`src/rtl/coin_key_filter.sv`:
```
// rtl/coin_key_filter.sv - synchronise, debounce and arbitrate the two active-low coin keys.
// Optional macro COIN_DEFER_EN: defer a colliding half-coin hit by one cycle instead of dropping it.
module coin_key_filter #(
  parameter logic [19:0] CNT_MAX = 20'd999_999
) (
  input  logic sys_clk,
  input  logic sys_rst_n,
  input  logic key_one,
  input  logic key_half,
  output logic po_coin_one,
  output logic po_coin_half
);

  localparam int unsigned CH_ONE  = 0;
  localparam int unsigned CH_HALF = 1;

  logic [1:0]  key_raw;
  logic [1:0]  meta_q, meta_d;
  logic [1:0]  sync_q, sync_d;
  logic [19:0] cnt_q [2];
  logic [19:0] cnt_d [2];
  logic [1:0]  hit;
  logic        coin_one_q, coin_one_d;
  logic        coin_half_q, coin_half_d;
`ifdef COIN_DEFER_EN
  logic        pend_q, pend_d;
`endif

  assign key_raw = {key_half, key_one};

  // Per-channel debounce; a hit also needs the younger synchroniser stage low,
  // so the key must still be pressed on the sample that completes the hold.
  always_comb begin
    meta_d = key_raw;
    sync_d = meta_q;
    for (int i = 0; i < 2; i++) begin
      cnt_d[i] = cnt_q[i];
      if (sync_q[i]) begin
        cnt_d[i] = '0;
      end else if (cnt_q[i] < CNT_MAX) begin
        cnt_d[i] = cnt_q[i] + 20'd1;
      end
      hit[i] = !sync_q[i] && !meta_q[i] && (cnt_q[i] == CNT_MAX - 20'd1);
    end
  end

  // Arbitration: the one-yuan hit always wins a collision.
  always_comb begin
    coin_one_d  = hit[CH_ONE];
    coin_half_d = 1'b0;
`ifdef COIN_DEFER_EN
    pend_d = pend_q;
    if (hit[CH_ONE]) begin
      pend_d = pend_q | hit[CH_HALF];
    end else if (hit[CH_HALF] || pend_q) begin
      coin_half_d = 1'b1;
      pend_d      = 1'b0;
    end
`else
    coin_half_d = hit[CH_HALF] & ~hit[CH_ONE];
`endif
  end

  always_ff @(posedge sys_clk or negedge sys_rst_n) begin
    if (!sys_rst_n) begin
      meta_q      <= 2'b11;
      sync_q      <= 2'b11;
      cnt_q[0]    <= '0;
      cnt_q[1]    <= '0;
      coin_one_q  <= 1'b0;
      coin_half_q <= 1'b0;
`ifdef COIN_DEFER_EN
      pend_q      <= 1'b0;
`endif
    end else begin
      meta_q      <= meta_d;
      sync_q      <= sync_d;
      cnt_q[0]    <= cnt_d[0];
      cnt_q[1]    <= cnt_d[1];
      coin_one_q  <= coin_one_d;
      coin_half_q <= coin_half_d;
`ifdef COIN_DEFER_EN
      pend_q      <= pend_d;
`endif
    end
  end

  assign po_coin_one  = coin_one_q;
  assign po_coin_half = coin_half_q;

endmodule

```
`config.mk`:
```
export PLATFORM = asap7
export DESIGN_NAME = coin_key_filter
export DESIGN_NICKNAME = d
export VERILOG_FILES = /design/src/rtl/coin_key_filter.sv
export SDC_FILE = /design/constraint.sdc
export NUM_CORES = 1
export LEC_CHECK = 0
export BUFFER_PORTS_ARGS = -buffer_cell BUFx2_ASAP7_75t_R
export CAP_MARGIN = 40
export CORE_ASPECT_RATIO = 0.75
export CORE_MARGIN = 1
export CORE_UTILIZATION = 44
export CORNER = TC
export CTS_CLUSTER_DIAMETER = 30
export DETAILED_ROUTE_END_ITERATION = 10
export PLACE_DENSITY = 0.67
export SLEW_MARGIN = 20
export SYNTH_ARGS = -nofsm -noshare
export SYNTH_HDL_FRONTEND = slang
export SYNTH_SLANG_ARGS = --single-unit
```
`constraint.sdc`:
```
# times in ps, capacitances in fF
create_clock -name sys_clk -period 920 [get_ports sys_clk]
set_input_delay 184 -clock sys_clk [delete_from_list [all_inputs] [get_ports sys_clk]]
set_output_delay 184 -clock sys_clk [all_outputs]
set_load 3 [all_outputs]
```
==> flow_summary.json <==
{
  "clock-sinks": 46,
  "initial_core_util_pct": 45.4,
  "post_cts_resized": 0,
  "antenna_cells": 0,
  "hold_depth": 1,
  "peakVddDrop_uv": 813,
  "synthesis.area_um2": 38.0,
  "synth_seq_cells": 46,
  "via_per_inst": 7.24,
  "postSynthAreaPerCell_um2": 0.151,
  "yosysWarnings": 1,
  "gp_routability_congestion": 0.527,
  "htree_levels": 2,
  "ant_nets": 0,
  "die_x_um": 12.7,
  "hpwlAfterDp_um": 413,
  "num_vias": 2578,
  "tightest_slew_ps": 207,
  "maxCapViolCount": 0,
  "rsz0062_at_grt": "no",
  "yosys_most_used_dff": "DFFASRHQNx1",
  "fin_worst_skew_ps": 3.27,
  "grt_pass1_wl_um": 1040,
  "run_status": "finished, final reports clean",
  "cts_buffer_depth": 2,
  "routed_wl_um": 610,
  "ys_types": 30,
  "r2r_cells": 7,
  "n_fill_cell": 451,
  "synthTopCellsByArea": "DFFASRHQNx1, OAI21x1, OA211x2, OR3x1, OR4x1",
  "final_cells": 356,
  "pin_count": 6,
  "postCtsSetupBuffers": 0,
  "grt_use_total_pct": 6.07,
  "overflow": 0,
  "num_rows": 29,
  "async_flop_share_pct": 100,
  "cp.required_ps": 963,
  "setup_slack_ps": 562,
  "layout-drive-gt1-share_pct": 22.5,
  "crit_arrival_ps": 401,
  "core_um2": 83.7,
  "setup_viol": 0,
  "fin_crit_sh_pct": 39.0,
  "first_pass_iters": 3,
  "powerDensity_mw_per_mm2": 1780,
  "wl_per_cell_um": 1.71,
  "crit_path_end_kind": "flop",
  "drc": 0,
  "hold_buffers": 0,
  "area_growth_pct": 10.5,
  "fmax_mhz": 2790,
  "hold_violations": 0,
  "die_h_um": 10.1,
  "critPathLaunchType": "flop",
  "yosysTopAreaCell": "DFFASRHQNx1",
  "fin_crit_ps": 358,
  "yosys.area.top_type_share_pct": 45.9,
  "clk_pin_slew_worst_paths_ps": 26,
  "grt_max_degree": 47,
  "post_dp_cell_area_um2": 40.9,
  "slew_violations": 0,
  "path_max_fanout": 12,
  "regArea_um2": 17.4,
  "drt-initial-drc-count": 60,
  "dieArea_um2": 128,
  "finalSetupTns_ps": 0,
  "post-place-ws_ps": 526,
  "synth_most_common_cell": "DFFASRHQNx1",
  "synth.cells.most_frequent": "DFFASRHQNx1, OAI21x1, OA211x2, INVx1, OR3x1",
  "nNetsFinal": 301,
  "hold_class": "flop to flop",
  "cts_tree": "done",
  "critPathKind": "flop to flop",
  "cts-root-buf": "BUFx4",
  "dp.cells": 346,
  "slew_headroom_pct": 35.4,
  "portBuffers": 5,
  "clk_latency_ps": 57,
  "yosysSeqAreaShare_pct": 45.9,
  "synth_cells": 252,
  "stdcell_area_um2": 42.0,
  "first_global_vias": 2192,
  "p_leak_nw": 29.7,
  "cts_made_buffers": 5,
  "multi_input_area_um2": 18.5
}
cells by family after synthesis:
family	after synthesis	synth area share (%)
DFF	46	45.9
xor gates and xnor gates	3	1.27
AOI/OAI and AO/OA	73	24.1
buffers and inverters	35	5.44
and+or+nand+nor	94	23.2
other	1	0.115
stage by stage:
| step | hold WS (ps) | power [W] | utilization [%] |
|---|---|---|---|
| after global placement | 54.4 | 0.0000423 | 48.9 |
| after floorplan | 50.8 | 0.0000408 | - |
| final | 54.2 | 0.0000747 | 50.2 |
| after detailed placement | 56.3 | 0.0000424 | 48.9 |
| after global routing | 57.8 | 0.0000776 | 50.2 |
| after CTS | 55.4 | 0.0000756 | 49.8 |
power by group:
part	switching (W)	total, W	internal [W]	leakage, nW
combinational	0.00000332	0.00000469	0.00000134	22.1
sequential	0.00000177	0.0000365	0.0000348	6.70
clock	0.0000191	0.0000335	0.0000144	0.989
metal layers:
layer | global-route usage (%) | wire length (um) | vias to the layer above
M4 | 1.30 | 42 | 7
M2 | 16.9 | 289 | 1489
M5 | 1.46 | 7 | 0
M6 | 0 | 0 | 0
M7 | 0 | 0 | -
M1 | - | - | 964
M3 | 10.2 | 270 | 118
sequential cells by signal (all words and copies together), names as in the netlist:
signal        cells
cnt_q            40
meta_q            2
sync_q            2
po_coin_half      1
po_coin_one       1
cell usage in the layout (no fill, tap or decap), types with 2 or more instances in the layout:
cell type / n
AND2x2: 6
AND3x1: 10
AND4x1: 4
AND5x1: 2
AO21x1: 3
AO221x1: 2
AO31x2: 4
AOI21x1: 4
BUFx2: 5
BUFx4: 5
BUFx6f: 2
DFFASRHQNx1: 46
INVx1: 21
INVx3: 2
NAND2x1: 6
NOR2x1: 9
OA211x2: 22
OA21x2: 3
OAI21x1: 31
OR2x2: 13
OR3x1: 21
OR4x1: 18
OR5x1: 3
TIEHIx1: 46
XNOR2x2: 3
area by class of cell:
type | instances | share of cell area, %
clock buffer | 6 | 1.63
clock inverter | 2 | 0.347
inverter | 21 | 2.19
multi-input combinational | 170 | 44.0
sequential | 46 | 41.5
tap | 58 | 4.02
tie | 46 | 4.79
timing repair buffer | 7 | 1.56
worst paths after layout:
check	from	end	slack, ps
max	cnt_q[11]	cnt_q[7]	562
min	meta_q[0]	sync_q[0]	54
max reg2reg	cnt_q[11]	cnt_q[7]	562
min reg2reg	meta_q[0]	sync_q[0]	54
max in group asynchronous	sys_rst_n	meta_q[0]	669
min in group asynchronous	sys_rst_n	cnt_q[32]	165
critical path: stages, from the launching register on:
cell         delay, ps
DFFASRHQNx1         82
AND5x1              58
AO221x1             45
OAI21x1             48
BUFx6f              40
BUFx6f              25
OAI21x1             12
OA211x2             28
No activity file was read; power rests on OpenSTA's default activity.
